<file path="config.mk">
export PLATFORM = ihp-sg13g2
export DESIGN_NAME = parking_sensor_driver
export DESIGN_NICKNAME = d
export VERILOG_FILES = /design/src/rtl/parking_pkg.sv /design/src/rtl/phase_timer.sv /design/src/rtl/parking_sensor_driver.sv
export SDC_FILE = /design/constraint.sdc
export NUM_CORES = 1
export LEC_CHECK = 0
export ABC_AREA = 1
export BUFFER_PORTS_ARGS = -buffer_cell sg13g2_buf_1
export CAP_MARGIN = 40
export CORE_MARGIN = 20
export CORE_UTILIZATION = 30
export DETAILED_ROUTE_END_ITERATION = 16
export PLACE_DENSITY = 0.57
export SYNTH_ARGS = -nofsm -noshare
export SYNTH_HDL_FRONTEND = slang
export SYNTH_HIERARCHICAL = 1
export SYNTH_SLANG_ARGS = --single-unit
</file>
<file path="constraint.sdc">
create_clock -name CLOCK_50 -period 2.45 [get_ports CLOCK_50]
set_clock_uncertainty 0.1 [all_clocks]
set_input_delay 0.245 -clock CLOCK_50 [delete_from_list [all_inputs] [get_ports CLOCK_50]]
set_output_delay 0.245 -clock CLOCK_50 [all_outputs]
set_load 0.02 [all_outputs]
</file>
<file path="src/rtl/parking_pkg.sv">
// Shared types for the parking-gate sensor driver: crossing states, direction
// encoding and the sensor level table for each state.
package parking_pkg;

   typedef enum logic [2:0] {IDLE, PH1, PH2, PH3, GAP} state_t;
   typedef enum logic {DIR_ENTER = 1'b0, DIR_EXIT = 1'b1} dir_t;

   // The decoder's two-flop synchroniser needs phases of at least this length.
   localparam int PHASE_MIN = 3;

   // {A,B} sensor levels shown while in a given state.
   function automatic logic [1:0] sensor_levels(input state_t s, input dir_t d);
      logic [1:0] ab;
      ab = 2'b00;
      case (s)
         PH1:     ab = (d == DIR_ENTER) ? 2'b10 : 2'b01;
         PH2:     ab = 2'b11;
         PH3:     ab = (d == DIR_ENTER) ? 2'b01 : 2'b10;
         default: ab = 2'b00;
      endcase
      return ab;
   endfunction

endpackage

</file>
<file path="src/rtl/phase_timer.sv">
// Phase duration counter: restarts on load, counts while enabled and flags
// the last cycle of each PHASE_CYCLES-long phase.
module phase_timer #(
   parameter int PHASE_CYCLES = 4
) (
   input  logic CLOCK_50,
   input  logic RST,
   input  logic load,
   input  logic enable,
   output logic expire
);

   localparam int CNT_W = $clog2(PHASE_CYCLES);
   localparam logic [CNT_W-1:0] LAST = CNT_W'(PHASE_CYCLES - 1);

   logic [CNT_W-1:0] cnt;

   // NOTE: registers use non-blocking assignment so every flop samples pre-edge values.
   always_ff @(posedge CLOCK_50) begin
      if (RST)
         cnt <= '0;
      else if (load)
         cnt <= '0;
      else if (enable)
         cnt <= cnt + CNT_W'(1);
   end

   assign expire = enable && (cnt == LAST);

endmodule

</file>
<file path="src/rtl/parking_sensor_driver.sv">
// Two-sensor gate waveform generator with occupancy tracking.
// Optional reverse-out support is built when PARK_ABORT_EN is defined.
module parking_sensor_driver
   import parking_pkg::*;
#(
   parameter int PHASE_CYCLES = 4,
   parameter int CAPACITY     = 16
) (
   input  logic                           CLOCK_50,
   input  logic                           RST,
   input  logic                           CMD_VALID,
   input  logic                           CMD_DIR,
   output logic                           CMD_READY,
   input  logic                           CMD_ABORT,
   output logic                           SIG_A,
   output logic                           SIG_B,
   output logic                           BUSY,
   output logic                           DONE,
   output logic                           ABORTED,
   output logic                           REJECT,
   output logic [$clog2(CAPACITY+1)-1:0]  COUNT
);

   localparam int CNT_W = $clog2(CAPACITY + 1);
   localparam logic [CNT_W-1:0] CAP = CNT_W'(CAPACITY);
   localparam int PHASE_EFF = (PHASE_CYCLES < PHASE_MIN) ? PHASE_MIN : PHASE_CYCLES;

   state_t           state, state_nxt;
   dir_t             dir, dir_nxt, cmd_dir;
   logic [CNT_W-1:0] count_nxt;
   logic             load, expire, done_nxt, reject_nxt;
   logic             reversing, abort_take;

   assign cmd_dir   = dir_t'(CMD_DIR);
   assign CMD_READY = (state == IDLE);
   assign BUSY      = !CMD_READY;

   phase_timer #(.PHASE_CYCLES(PHASE_EFF)) u_timer (
      .CLOCK_50 (CLOCK_50),
      .RST      (RST),
      .load     (load),
      .enable   (BUSY),
      .expire   (expire)
   );

`ifdef PARK_ABORT_EN
   logic aborted_q;

   assign abort_take = CMD_ABORT && !reversing && (state inside {PH1, PH2, PH3});

   // A reversing crossing always leaves through PH1 into GAP.
   always_ff @(posedge CLOCK_50) begin
      if (RST) begin
         reversing <= 1'b0;
         aborted_q <= 1'b0;
      end else begin
         if (abort_take)
            reversing <= 1'b1;
         else if (state == GAP && expire)
            reversing <= 1'b0;
         aborted_q <= reversing && (state == PH1) && expire;
      end
   end

   assign ABORTED = aborted_q;
`else
   assign abort_take = 1'b0;
   assign reversing  = 1'b0;
   assign ABORTED    = CMD_ABORT & 1'b0;   // port kept for a uniform pinout
`endif

   always_comb begin
      // NOTE: every output of this block gets a default first, so no latch is inferred.
      state_nxt  = state;
      dir_nxt    = dir;
      count_nxt  = COUNT;
      load       = 1'b0;
      done_nxt   = 1'b0;
      reject_nxt = 1'b0;
      case (state)
         IDLE: begin
            if (CMD_VALID) begin
               if ((cmd_dir == DIR_ENTER && COUNT == CAP) ||
                   (cmd_dir == DIR_EXIT  && COUNT == '0)) begin
                  reject_nxt = 1'b1;
               end else begin
                  state_nxt = PH1;
                  dir_nxt   = cmd_dir;
                  load      = 1'b1;
               end
            end
         end
         PH1: begin
            if (abort_take) begin
               load = 1'b1;
            end else if (expire) begin
               load      = 1'b1;
               state_nxt = reversing ? GAP : PH2;
            end
         end
         PH2: begin
            if (abort_take) begin
               load = 1'b1;
            end else if (expire) begin
               load      = 1'b1;
               state_nxt = reversing ? PH1 : PH3;
            end
         end
         PH3: begin
            if (abort_take) begin
               load = 1'b1;
            end else if (expire) begin
               load = 1'b1;
               if (reversing) begin
                  state_nxt = PH2;
               end else begin
                  state_nxt = GAP;
                  done_nxt  = 1'b1;
                  count_nxt = (dir == DIR_ENTER) ? COUNT + CNT_W'(1) : COUNT - CNT_W'(1);
               end
            end
         end
         GAP: begin
            if (expire)
               state_nxt = IDLE;
         end
         default: state_nxt = IDLE;
      endcase
   end

   // Sensor outputs are registered from the next state so they align with it.
   always_ff @(posedge CLOCK_50) begin
      if (RST) begin
         state  <= IDLE;
         dir    <= DIR_ENTER;
         COUNT  <= '0;
         SIG_A  <= 1'b0;
         SIG_B  <= 1'b0;
         DONE   <= 1'b0;
         REJECT <= 1'b0;
      end else begin
         state          <= state_nxt;
         dir            <= dir_nxt;
         COUNT          <= count_nxt;
         {SIG_A, SIG_B} <= sensor_levels(state_nxt, dir_nxt);
         DONE           <= done_nxt;
         REJECT         <= reject_nxt;
      end
   end

endmodule

</file>
==> summary.txt, run 1 <==
Outcome
  – Outcome: complete, no violations

Timing
  – Period utilisation layout: 61.9%
  – Min Hold Slack: 0.210 ns
  – Max-fanout violation count: 0
  – Post-layout minimum cycle time: 1.52 ns
  – Final setup viols: 0
  – Setup tns final: 0 ns
  – RSZ-0062 raised after global routing: no
  – Least-Margin Pin Slew: 0.175 ns
  – Fmax: 0.659 GHz
  – Slew Limit Headroom: 93.0%
  – Max Slew Vio Count: 0
  – Final hold vios: 0

Min path
  – Hold path start: CMD_VALID
  – Hold path endpoint: REJECT
  – Min-Delay Path Depth: 4
  – Hold crit path type: in2reg

Detailed routing
  – Iter 0 DRT Violations: 30
  – Vias after detailed routing: 764
  – DRC viols: 0
  – Vias per inst: 5.23
  – Metal2 WL: 1310 um
  – WL/cell: 16.9 um
  – Total wire length: 2460 um
  – Metal4 wire len: 64 um
  – Drt pass-1 iters: 4
  – Metal3 WL: 1080 um
  – Routed Antenna Nets: 0

Yosys
  – Synth top area share: 45.9%
  – Register bit total from synthesis: 15
  – Cell count after synthesis: 114
  – Sequential element share of the synthesized area: 45.9%
  – Synthesized area per cell: 14.1 um^2
  – Yosys cell types: 21
  – Synth Flop Type: dfrbpq_1
  – Synth area leaders: dfrbpq_1 46%, nand2_2 6.8%, a21oi_1 6.2%, nand3_1 5.7%, inv_1 5.4%
  – Cell with the most instances after synthesis: inv_1
  – Synthesis warning total: 4
  – Top cells by count, synth: 16 x inv_1, 15 x dfrbpq_1, 12 x nand2_1
  – Post-Syn Area: 1600 um^2
  – Synth area leader: dfrbpq_1

Clock tree
  – Clk slew on worst S/H paths: 0.03 ns
  – Num CTS Buffers: 5
  – Hold_buf cts: 0
  – Clock sink total: 15
  – Root buf cell: buf_4
  – # H-tree levels: 2
  – Setup repair bufs after CTS: 0
  – Worst-skew pair later-pin latency: 0.18 ns
  – Post-CTS resize count: 0
  – CTS Buffer Depth: 2
  – CTS tree: built

Die
  – Initial Util: 32.5%
  – Die H: 113 um
  – Chip width: 113 um
  – Die footprint: 12800 um^2
  – Std cell rows: 18
  – IO Count: 17
  – N_taps: 0
  – Core area: 4930 um^2

Global routing
  – Vias in the first global route: 745
  – GRT Util Overall: 3.10%
  – First-pass GRT wire length: 4180 um
  – Largest net degree at the start of global routing: 9
  – Initial antenna violation count: 0
  – GR Overflow Total: 0

Setup path
  – Critical Path Start Type: register
  – Top Family by Delay on Critical Path: simple AND/OR/NAND/NOR gates
  – Worst r2r path cells: 11
  – Critical path required time: 2.42 ns
  – Critical path type: reg2reg
  – Worst r2r src: state[2]
  – CP Cell Sequence: inv_1, nand2_2, nand3_1, inv_1, nand2_1, nor2_2, inv_2, a21oi_1, nand3_1, nand2_1, nor2_1
  – R2R Path End: COUNT[4]
  – CP peak stage delay: 0.22 ns
  – Critical Path Slowest Stage Cell: dfrbpq_1
  – CP arrival: 1.48 ns
  – Crit path max fanout: 7
  – Reg2reg setup slack: 0.93 ns
  – CP bufs+invs: 3
  – CP Capture Type: register

Run
  – Max_cap viols: 0

Finish
  – Antenna cell count: 0
  – Final std cells w/o fill: 146
  – Layout Nets: 152
  – Core Util, Final: 37.9%
  – Layout area overhead: 16.6%
  – Layout cell share with drive strength beyond 1: 17.1%

Power
  – LEAKAGE: 196 nW
  – Worst IR Drop VDD: 1.05 mV
  – Pwr Density: 272 nW/um^2
  – Design Power: 0.509 mW

Placement
  – Buffers on Ports: 14
  – Placed cell count: 140
  – Dpl hpwl: 1980 um
  – RD Place Congestion: 0.484
-- how the worst max path moves through the flow --
stage,end,slack (ns),from,cells past startpoint
floorplan,COUNT[4],1.15,state[2],11
global placement,COUNT[4],0.99,state[2],11
detailed placement,COUNT[4],0.97,state[2],11
CTS,COUNT[4],0.95,state[2],11
global route,COUNT[4],0.77,state[2],11
finish,COUNT[4],0.93,state[2],11
-- routing by layer --
metal	vias up	part of all wire [%]	global-route usage [%]
Metal4	0	2.6	0
Metal1	419	-	-
Metal2	322	53	7.94
Metal3	23	44	4.86
Metal5	-	0	0
-- kinds of logic after synthesis --
family | share of synthesized area, %
flip-flops | 45.9
AO/OA/AOI/OAI | 11.0
buffers and inverters | 6.80
XOR/XNOR | 4.53
other | 1.36
AND/OR/NAND/NOR | 30.5
-- worst reg2reg max path, delay by kind of cell (launching register included) --
| family | cells | stage delay [ns] |
|---|---|---|
| compound gates | 1 | 0.12 |
| simple gates | 7 | 0.68 |
| flops | 1 | 0.22 |
| buf+inv | 3 | 0.29 |
-- final cells by class --
cell class	instances	area (um^2)
Multi-Input combinational cell	77	737
Inverter	18	102
Timing Repair Buffer	14	102
Sequential cell	15	735
Clock inverter	1	5.44
Clock buffer	5	72.6
Tie cell	16	116
Fill cell	334	3060
-- layout by cell type, fill, tap and decap left out, drive strengths merged --
cell	instances
xnor2	2
nand3	10
a21o	1
inv	19
nand2	22
nor2b	4
a21oi	11
tielo	1
dfrbpq	15
o21ai	7
tiehi	15
buf	19
xor2	3
nand2b	2
nor2	12
nor3	2
nand3b	1
-- report_power, final --
group	internal, mW	switching [mW]	total, mW
sequential	0.338	0.00272	0.341
clock	0.0757	0.0543	0.130
combinational	0.0122	0.0252	0.0374
-- registers in the layout, summed over array words and instances, names as in the netlist --
| signal | flops |
|---|---|
| state | 3 |
| COUNT | 5 |
| SIG_B | 1 |
| REJECT | 1 |
| SIG_A | 1 |
| DONE | 1 |
| u_timer/cnt | 2 |
| dir | 1 |
-- metrics by stage --
step | setup slack, ns | area (um^2)
final | 0.933 | 1870
after global routing | 0.774 | 1870
after CTS | 0.954 | 1870
after detailed placement | 0.967 | 1790
after global placement | 0.991 | 1790
after floorplan | 1.15 | 1700
(Power assumes the default switching activity.)
==> inputs of run 2 (changes only) <==
==> constraint.sdc (replaced) <==
create_clock -name CLOCK_50 -period 1.4 [get_ports CLOCK_50]
set_clock_uncertainty 0.1 [all_clocks]
set_input_delay 0.14 -clock CLOCK_50 [delete_from_list [all_inputs] [get_ports CLOCK_50]]
set_output_delay 0.14 -clock CLOCK_50 [all_outputs]
set_load 0.02 [all_outputs]
==> run 2 against run 1 <==
Effect of this change: first-iteration DRC count rose by 37%; cell area is 1.6% higher; sequential share of layout area is 0.60 points lower; maximum frequency increased by 22%; total power is 76% higher; hold slack lost 0.097 ns; critical endpoint is now SIG_B; largest power group unchanged.
==> summary.txt, run 2 (synthesized netlist as in run 1, its figures left out) <==
Outcome
  – Outcome: complete, no violations (unchanged)

Finish
  – Core Util, Final: 38.5% (was 37.9%)
  – FILL cells: 337 (was 334)
  – Antenna cell count: 0 (unchanged)
  – Max reg flops: 5 (unchanged)
  – Layout area overhead: 18.5% (was 16.6%)
  – Most frequent cells in the layout: 17 x buf_1, 16 x inv_1, 15 x dfrbpq_1, 15 x tiehi, 12 x nand2_1 (was 17 x inv_1, 15 x dfrbpq_1, 15 x tiehi)
  – Top reg by flops: COUNT (unchanged)
  – Final std cells w/o fill: 149 (was 146)
  – Most common cell after layout, fill and taps aside: buf_1 (was inv_1)
  – Layout Nets: 155 (was 152)
  – Layout cell share with drive strength beyond 1: 18.1% (was 17.1%)
  – Design area: 1900 um^2 (was 1870 um^2)
  – Registers with the most flip-flops: COUNT: 5 flops, state: 3 flops, u_timer/cnt: 2 flops (unchanged)

Run
  – Max_cap viols: 0 (unchanged)

Global routing
  – Largest net degree at the start of global routing: 9 (unchanged)
  – Initial antenna violation count: 0 (unchanged)
  – GR Util Metal3: 4.45% (was 4.86%)
  – GR Overflow Total: 0 (unchanged)
  – Grt peak-use layer: Metal2 (unchanged)
  – Vias in the first global route: 757 (was 745)
  – Metal4 Track Usage GR: 0% (unchanged)
  – GRT Util Overall: 3.06% (was 3.10%)
  – First-pass GRT wire length: 4150 um (was 4180 um)
  – Grt Metal2 use: 8.28% (was 7.94%)

Detailed routing
  – Total wire length: 2440 um (was 2460 um)
  – Iter 0 DRT Violations: 41 (was 30)
  – Drt pass-1 iters: 4 (unchanged)
  – DRC viols: 0 (unchanged)
  – Vias after detailed routing: 734 (was 764)
  – Vias per inst: 4.93 (was 5.23)
  – Routed Antenna Nets: 0 (unchanged)
  – WL/cell: 16.4 um (was 16.9 um)

Power
  – LEAKAGE: 192 nW (was 196 nW)
  – Sw frac: 16.8% (was 16.2%)
  – Pwr Density: 473 nW/um^2 (was 272 nW/um^2)
  – Gate power share: 7.4% (about the same)
  – Design Power: 0.897 mW (was 0.509 mW)
  – NetSw: 0.150 mW (was 0.0822 mW)
  – Flop pwr share: 66.5% (was 67.0%)
  – Int Pwr: 0.746 mW (was 0.426 mW)
  – Worst IR Drop VDD: 3.55 mV (was 1.05 mV)
  – Clock share of power: 26.1% (was 25.6%)

Timing
  – RSZ-0062 raised after global routing: no (unchanged)
  – Setup tns final: 0 ns (unchanged)
  – Slew Limit Headroom: 92.7% (was 93.0%)
  – Max-fanout violation count: 0 (unchanged)
  – Period utilisation layout: 89.1% (was 61.9%)
  – Final hold vios: 0 (unchanged)
  – Least-Margin Pin Slew: 0.183 ns (was 0.175 ns)
  – Fmax: 0.801 GHz (was 0.659 GHz)
  – Final setup viols: 0 (unchanged)
  – Max Slew Vio Count: 0 (unchanged)
  – Post-layout minimum cycle time: 1.25 ns (was 1.52 ns)

Setup path
  – CP Capture Type: register (unchanged)
  – Crit path max fanout: 4 (was 7)
  – Top Family by Delay on Critical Path: simple AND/OR/NAND/NOR gates (unchanged)
  – Critical Path Start Type: register (unchanged)
  – CP peak stage delay: 0.22 ns (about the same)
  – CP bufs+invs: 3 (unchanged)
  – Critical path required time: 1.36 ns (was 2.42 ns)
  – CP arrival: 1.21 ns (was 1.48 ns)
  – Critical path type: reg2reg (unchanged)
  – CP Cell Sequence: inv_1, nand2_2, nand3_1, inv_1, nand2_1, a21oi_1, inv_2, nor2_1, o21ai_1, nor2_1 (was inv_1, nand2_2, nand3_1, inv_1, nand2_1, nor2_2, inv_2, a21oi_1, nand3_1, nand2_1, nor2_1)
  – Critical Path Slowest Stage Cell: dfrbpq_1 (unchanged)

Placement
  – RD Place Congestion: 0.484 (about the same)
  – Placed cell count: 143 (was 140)
  – Dpl hpwl: 1980 um (about the same)
  – DP Area: 1810 um^2 (was 1790 um^2)
  – Buffers on Ports: 14 (unchanged)

Clock tree
  – Num CTS Buffers: 5 (unchanged)
  – Clock sink total: 15 (unchanged)
  – # H-tree levels: 2 (unchanged)
  – Worst-skew pair later-pin latency: 0.18 ns (about the same)
  – Root buf cell: buf_4 (unchanged)
  – Clk slew on worst S/H paths: 0.04 ns (was 0.03 ns)
  – CTS Buffer Depth: 2 (unchanged)
  – CTS tree: built (unchanged)

Die
  – N_taps: 0 (unchanged)
  – Core area: 4930 um^2 (unchanged)
  – Initial Util: 32.5% (unchanged)
  – Die footprint: 12800 um^2 (unchanged)
  – Die H: 113 um (unchanged)
  – Chip width: 113 um (unchanged)
  – Std cell rows: 18 (unchanged)
  – IO Count: 17 (unchanged)

Min path
  – Hold crit path type: in2reg (unchanged)
==> run 2: cell types whose count changed in the layout (fill, tap and decap cells not counted) <==
cell,delta
a21oi_2,+1
buf_1,+3
inv_1,-1
a21oi_1,-1
inv_2,+1
==> run 2: final timing paths <==
check | from | endpoint | slack, ns | cells after the start
worst min-delay path | CMD_VALID | REJECT | 0.11 | 4
worst max register to register | state[2] | SIG_B | 0.15 | 10
worst max-delay path | state[2] | SIG_B | 0.15 | 10
worst min register to register | COUNT[4] | COUNT[4] | 0.24 | 2
==> run 2: per-layer routing <==
| metal | routed length (um) | vias to the layer above | part of all wire (%) |
|---|---|---|---|
| Metal5 | 0 | - | 0 |
| Metal4 | 53 | 0 | 2.2 |
| Metal3 | 1030 | 8 | 42 |
| Metal2 | 1360 | 302 | 56 |
| Metal1 | - | 424 | - |
==> run 2: cell type report <==
cell class | instances | area (um^2) | area share, %
timing repair buffer | 17 | 123 | 6.50
clock inverter | 1 | 5.44 | 0.287
multi-input combinational | 77 | 742 | 39.1
tie | 16 | 116 | 6.12
inverter | 18 | 103 | 5.45
clock buffer | 5 | 72.6 | 3.82
sequential | 15 | 735 | 38.7
==> run 2: worst reg2reg max path: stages (launching register included) <==
cell      delay (ns)
dfrbpq_1        0.22
inv_1           0.08
nand2_2         0.05
nand3_1         0.09
inv_1           0.06
nand2_1         0.11
a21oi_1         0.14
inv_2           0.07
nor2_1          0.09
o21ai_1         0.08
nor2_1          0.05
==> run 2: power groups by stage <==
| stage | clock network (mW) | registers (mW) | logic (mW) |
|---|---|---|---|
| final | 0.234 | 0.596 | 0.0662 |
| after global routing | 0.263 | 0.596 | 0.0760 |
| after CTS | 0.244 | 0.596 | 0.0660 |
| after detailed placement | 0 | 0.602 | 0.0659 |
| after global placement | 0 | 0.602 | 0.0648 |
| after floorplan | 0 | 0.603 | 0.0482 |
==> run 2: stage by stage <==
stage               hold slack, ns  worst slack (ns)
CTS                          0.107             0.103
global route                 0.115           0.00396
floorplan                   0.0927             0.101
global placement             0.226             0.152
finish                       0.112             0.152
detailed placement           0.228             0.120
==> run 2: what timing repair did <==
action	CTS	global route
setup buffers	0	0
endpoints found under the setup margin	0	2
hold buffers	0	0
gates resized for setup	0	2
==> inputs of run 3 (changes only) <==
--- a/config.mk
+++ b/config.mk
@@ -8,10 +8,11 @@
 export ABC_AREA = 1
 export BUFFER_PORTS_ARGS = -buffer_cell sg13g2_buf_1
 export CAP_MARGIN = 40
-export CORE_MARGIN = 20
-export CORE_UTILIZATION = 30
+export CORE_AREA = 20 20 83 86
 export DETAILED_ROUTE_END_ITERATION = 16
-export PLACE_DENSITY = 0.57
+export DIE_AREA = 0 0 103 106
+export PLACE_DENSITY = 0.71
+export RECOVER_POWER = 100
 export SYNTH_ARGS = -nofsm -noshare
 export SYNTH_HDL_FRONTEND = slang
 export SYNTH_HIERARCHICAL = 1
==> run 3 against run 2 <==
Effect of this change: first-iteration DRC count up 110%; sequential share of layout area up 0.64 points; critical endpoint unchanged; global-route usage up 0.51 points; final cell count down 0.67%; maximum frequency down 2.2%; sequential power about the same; worst setup slack worse by 0.028 ns; sequential cell count unchanged; register-to-register slack worse by 0.03 ns; hold slack worse by 0.0049 ns.
==> summary.txt, run 3 (synthesized netlist as in run 1, its figures left out) <==
Timing
  – Final setup viols: 0 (unchanged)
  – Least-Margin Pin Slew: 0.196 ns (was 0.183 ns)
  – Setup tns final: 0 ns (unchanged)
  – Post-layout minimum cycle time: 1.28 ns (was 1.25 ns)
  – Max-fanout violation count: 0 (unchanged)
  – Max Slew Vio Count: 0 (unchanged)
  – RSZ-0062 raised after global routing: no (unchanged)
  – Final hold vios: 0 (unchanged)
  – Fmax: 0.784 GHz (was 0.801 GHz)
  – Period utilisation layout: 91.2% (was 89.1%)
  – Slew Limit Headroom: 92.2% (was 92.7%)

Finish
  – Area of the multi-input gates: 744 um^2 (was 742 um^2)
  – Core Util, Final: 49.5% (was 38.5%)
  – Final std cells w/o fill: 148 (was 149)
  – Registers with the most flip-flops: COUNT: 5 flops, state: 3 flops, u_timer/cnt: 2 flops (unchanged)
  – Most frequent cells in the layout: 16 x buf_1, 15 x dfrbpq_1, 15 x tiehi, 15 x inv_1 (was 17 x buf_1, 16 x inv_1, 15 x dfrbpq_1, 15 x tiehi, 12 x nand2_1)
  – FILL cells: 242 (was 337)
  – Max reg flops: 5 (unchanged)
  – Layout Nets: 154 (was 155)
  – Design area: 1870 um^2 (was 1900 um^2)
  – Most common cell after layout, fill and taps aside: buf_1 (unchanged)
  – Layout area overhead: 16.5% (was 18.5%)
  – Top reg by flops: COUNT (unchanged)
  – Layout cell share with drive strength beyond 1: 18.9% (was 18.1%)
  – Antenna cell count: 0 (unchanged)
  – FF+latch area: 735 um^2 (unchanged)

Global routing
  – First-pass GRT wire length: 4100 um (was 4150 um)
  – Initial antenna violation count: 0 (unchanged)
  – Grt peak-use layer: Metal2 (unchanged)
  – GRT Util Overall: 3.57% (was 3.06%)
  – Largest net degree at the start of global routing: 9 (unchanged)
  – Vias in the first global route: 748 (was 757)
  – GR Overflow Total: 0 (unchanged)
  – GR Util Metal3: 4.90% (was 4.45%)
  – Metal4 Track Usage GR: 0% (unchanged)
  – Grt Metal2 use: 10.2% (was 8.28%)

Setup path
  – Crit path max fanout: 5 (was 4)
  – Worst r2r path cells: 9 (was 10)
  – CP arrival: 1.24 ns (was 1.21 ns)
  – Critical path type: reg2reg (unchanged)
  – Start point of the critical path: state[2] (unchanged)
  – Critical path required time: 1.37 ns (was 1.36 ns)
  – Critical Path Start Type: register (unchanged)
  – CP Capture Type: register (unchanged)
  – Worst r2r src: state[2] (unchanged)

Die
  – Die H: 106 um (was 113 um)
  – Core area: 3770 um^2 (was 4930 um^2)
  – Chip width: 103 um (was 113 um)
  – IO Count: 17 (unchanged)
  – Initial Util: 42.5% (was 32.5%)
  – Std cell rows: 16 (was 18)
  – N_taps: 0 (unchanged)
  – Die footprint: 10900 um^2 (was 12800 um^2)

Clock tree
  – # H-tree levels: 2 (unchanged)
  – CTS Buffer Depth: 2 (unchanged)
  – Num CTS Buffers: 5 (unchanged)
  – Root buf cell: buf_2 (was buf_4)
  – Hold_buf cts: 0 (unchanged)
  – Clock sink total: 15 (unchanged)
  – Worst-skew pair later-pin latency: 0.18 ns (about the same)
  – CTS tree: built (unchanged)
  – Clk slew on worst S/H paths: 0.05 ns (was 0.04 ns)

Detailed routing
  – DRC viols: 0 (unchanged)
  – Drt pass-1 iters: 4 (unchanged)
  – Total wire length: 2390 um (was 2440 um)
  – WL/cell: 16.2 um (was 16.4 um)
  – Routed Antenna Nets: 0 (unchanged)
  – Iter 0 DRT Violations: 85 (was 41)
  – Vias per inst: 4.92 (was 4.93)
  – Vias after detailed routing: 728 (was 734)

Placement
  – Buffers on Ports: 14 (unchanged)
  – DP Area: 1810 um^2 (about the same)
  – Dpl hpwl: 1980 um (about the same)
  – RD Place Congestion: 0.483 (was 0.484)
  – Placed cell count: 142 (was 143)

Outcome
  – Outcome: complete, no violations (unchanged)

Power
  – Worst IR Drop VDD: 2.82 mV (was 3.55 mV)
  – LEAKAGE: 124 nW (was 192 nW)
  – Pwr Density: 441 nW/um^2 (was 473 nW/um^2)

Min path
  – Hold crit path type: in2reg (unchanged)
  – Hold path start: RST (was CMD_VALID)
  – Min-Delay Path Depth: 2 (was 4)

Run
  – Max_cap viols: 0 (unchanged)
-- run 3: path summary, 6_finish.rpt --
check | end | slack (ns)
worst max register to register | SIG_B | 0.12
worst min register to register | COUNT[0] | 0.24
worst max-delay path | SIG_B | 0.12
worst min-delay path | state[2] | 0.11
-- run 3: per-layer routing --
metal,routed length [um],vias to the layer above
Metal5,0,-
Metal4,34,0
Metal3,936,7
Metal2,1420,298
Metal1,-,423
-- run 3: per-stage QoR --
| stage | hold WS, ns | worst slack [ns] | power [mW] |
|---|---|---|---|
| after detailed placement | 0.226 | 0.0389 | 0.667 |
| after global routing | 0.100 | 0.00433 | 0.858 |
| final | 0.107 | 0.124 | 0.823 |
| after floorplan | 0.0927 | 0.101 | 0.652 |
| after CTS | 0.102 | 0.0167 | 0.829 |
| after global placement | 0.219 | 0.105 | 0.666 |
-- run 3: timing repair --
item	4_1_cts	5_1_grt
gates resized for setup	0	5
setup buffers	0	0
setup endpoints to repair	0	5
-- run 3: layout make-up --
type	instances	share of cell area, %
clock inverters	1	0.292
clock buffers	5	2.43
inverters	18	5.64
flip-flops and latches	15	39.4
multi-input cells	77	39.8
tie cells	16	6.22
repair buffers	16	6.22
-- run 3: worst max-delay path, cell delays in order, from the launching register on --
cell,delay [ns]
dfrbpq_1,0.21
inv_1,0.08
nand2_2,0.06
buf_1,0.11
nor2b_1,0.18
nand2_2,0.12
nand2_2,0.04
nand2_2,0.09
nor3_1,0.12
nor2_1,0.05
-- run 3: power by group --
part | switching (mW) | total (mW) | internal, mW
logic | 0.0431 | 0.0646 | 0.0214
clock network | 0.0913 | 0.164 | 0.0725
registers | 0.00482 | 0.595 | 0.590
total | 0.139 | 0.823 | 0.684
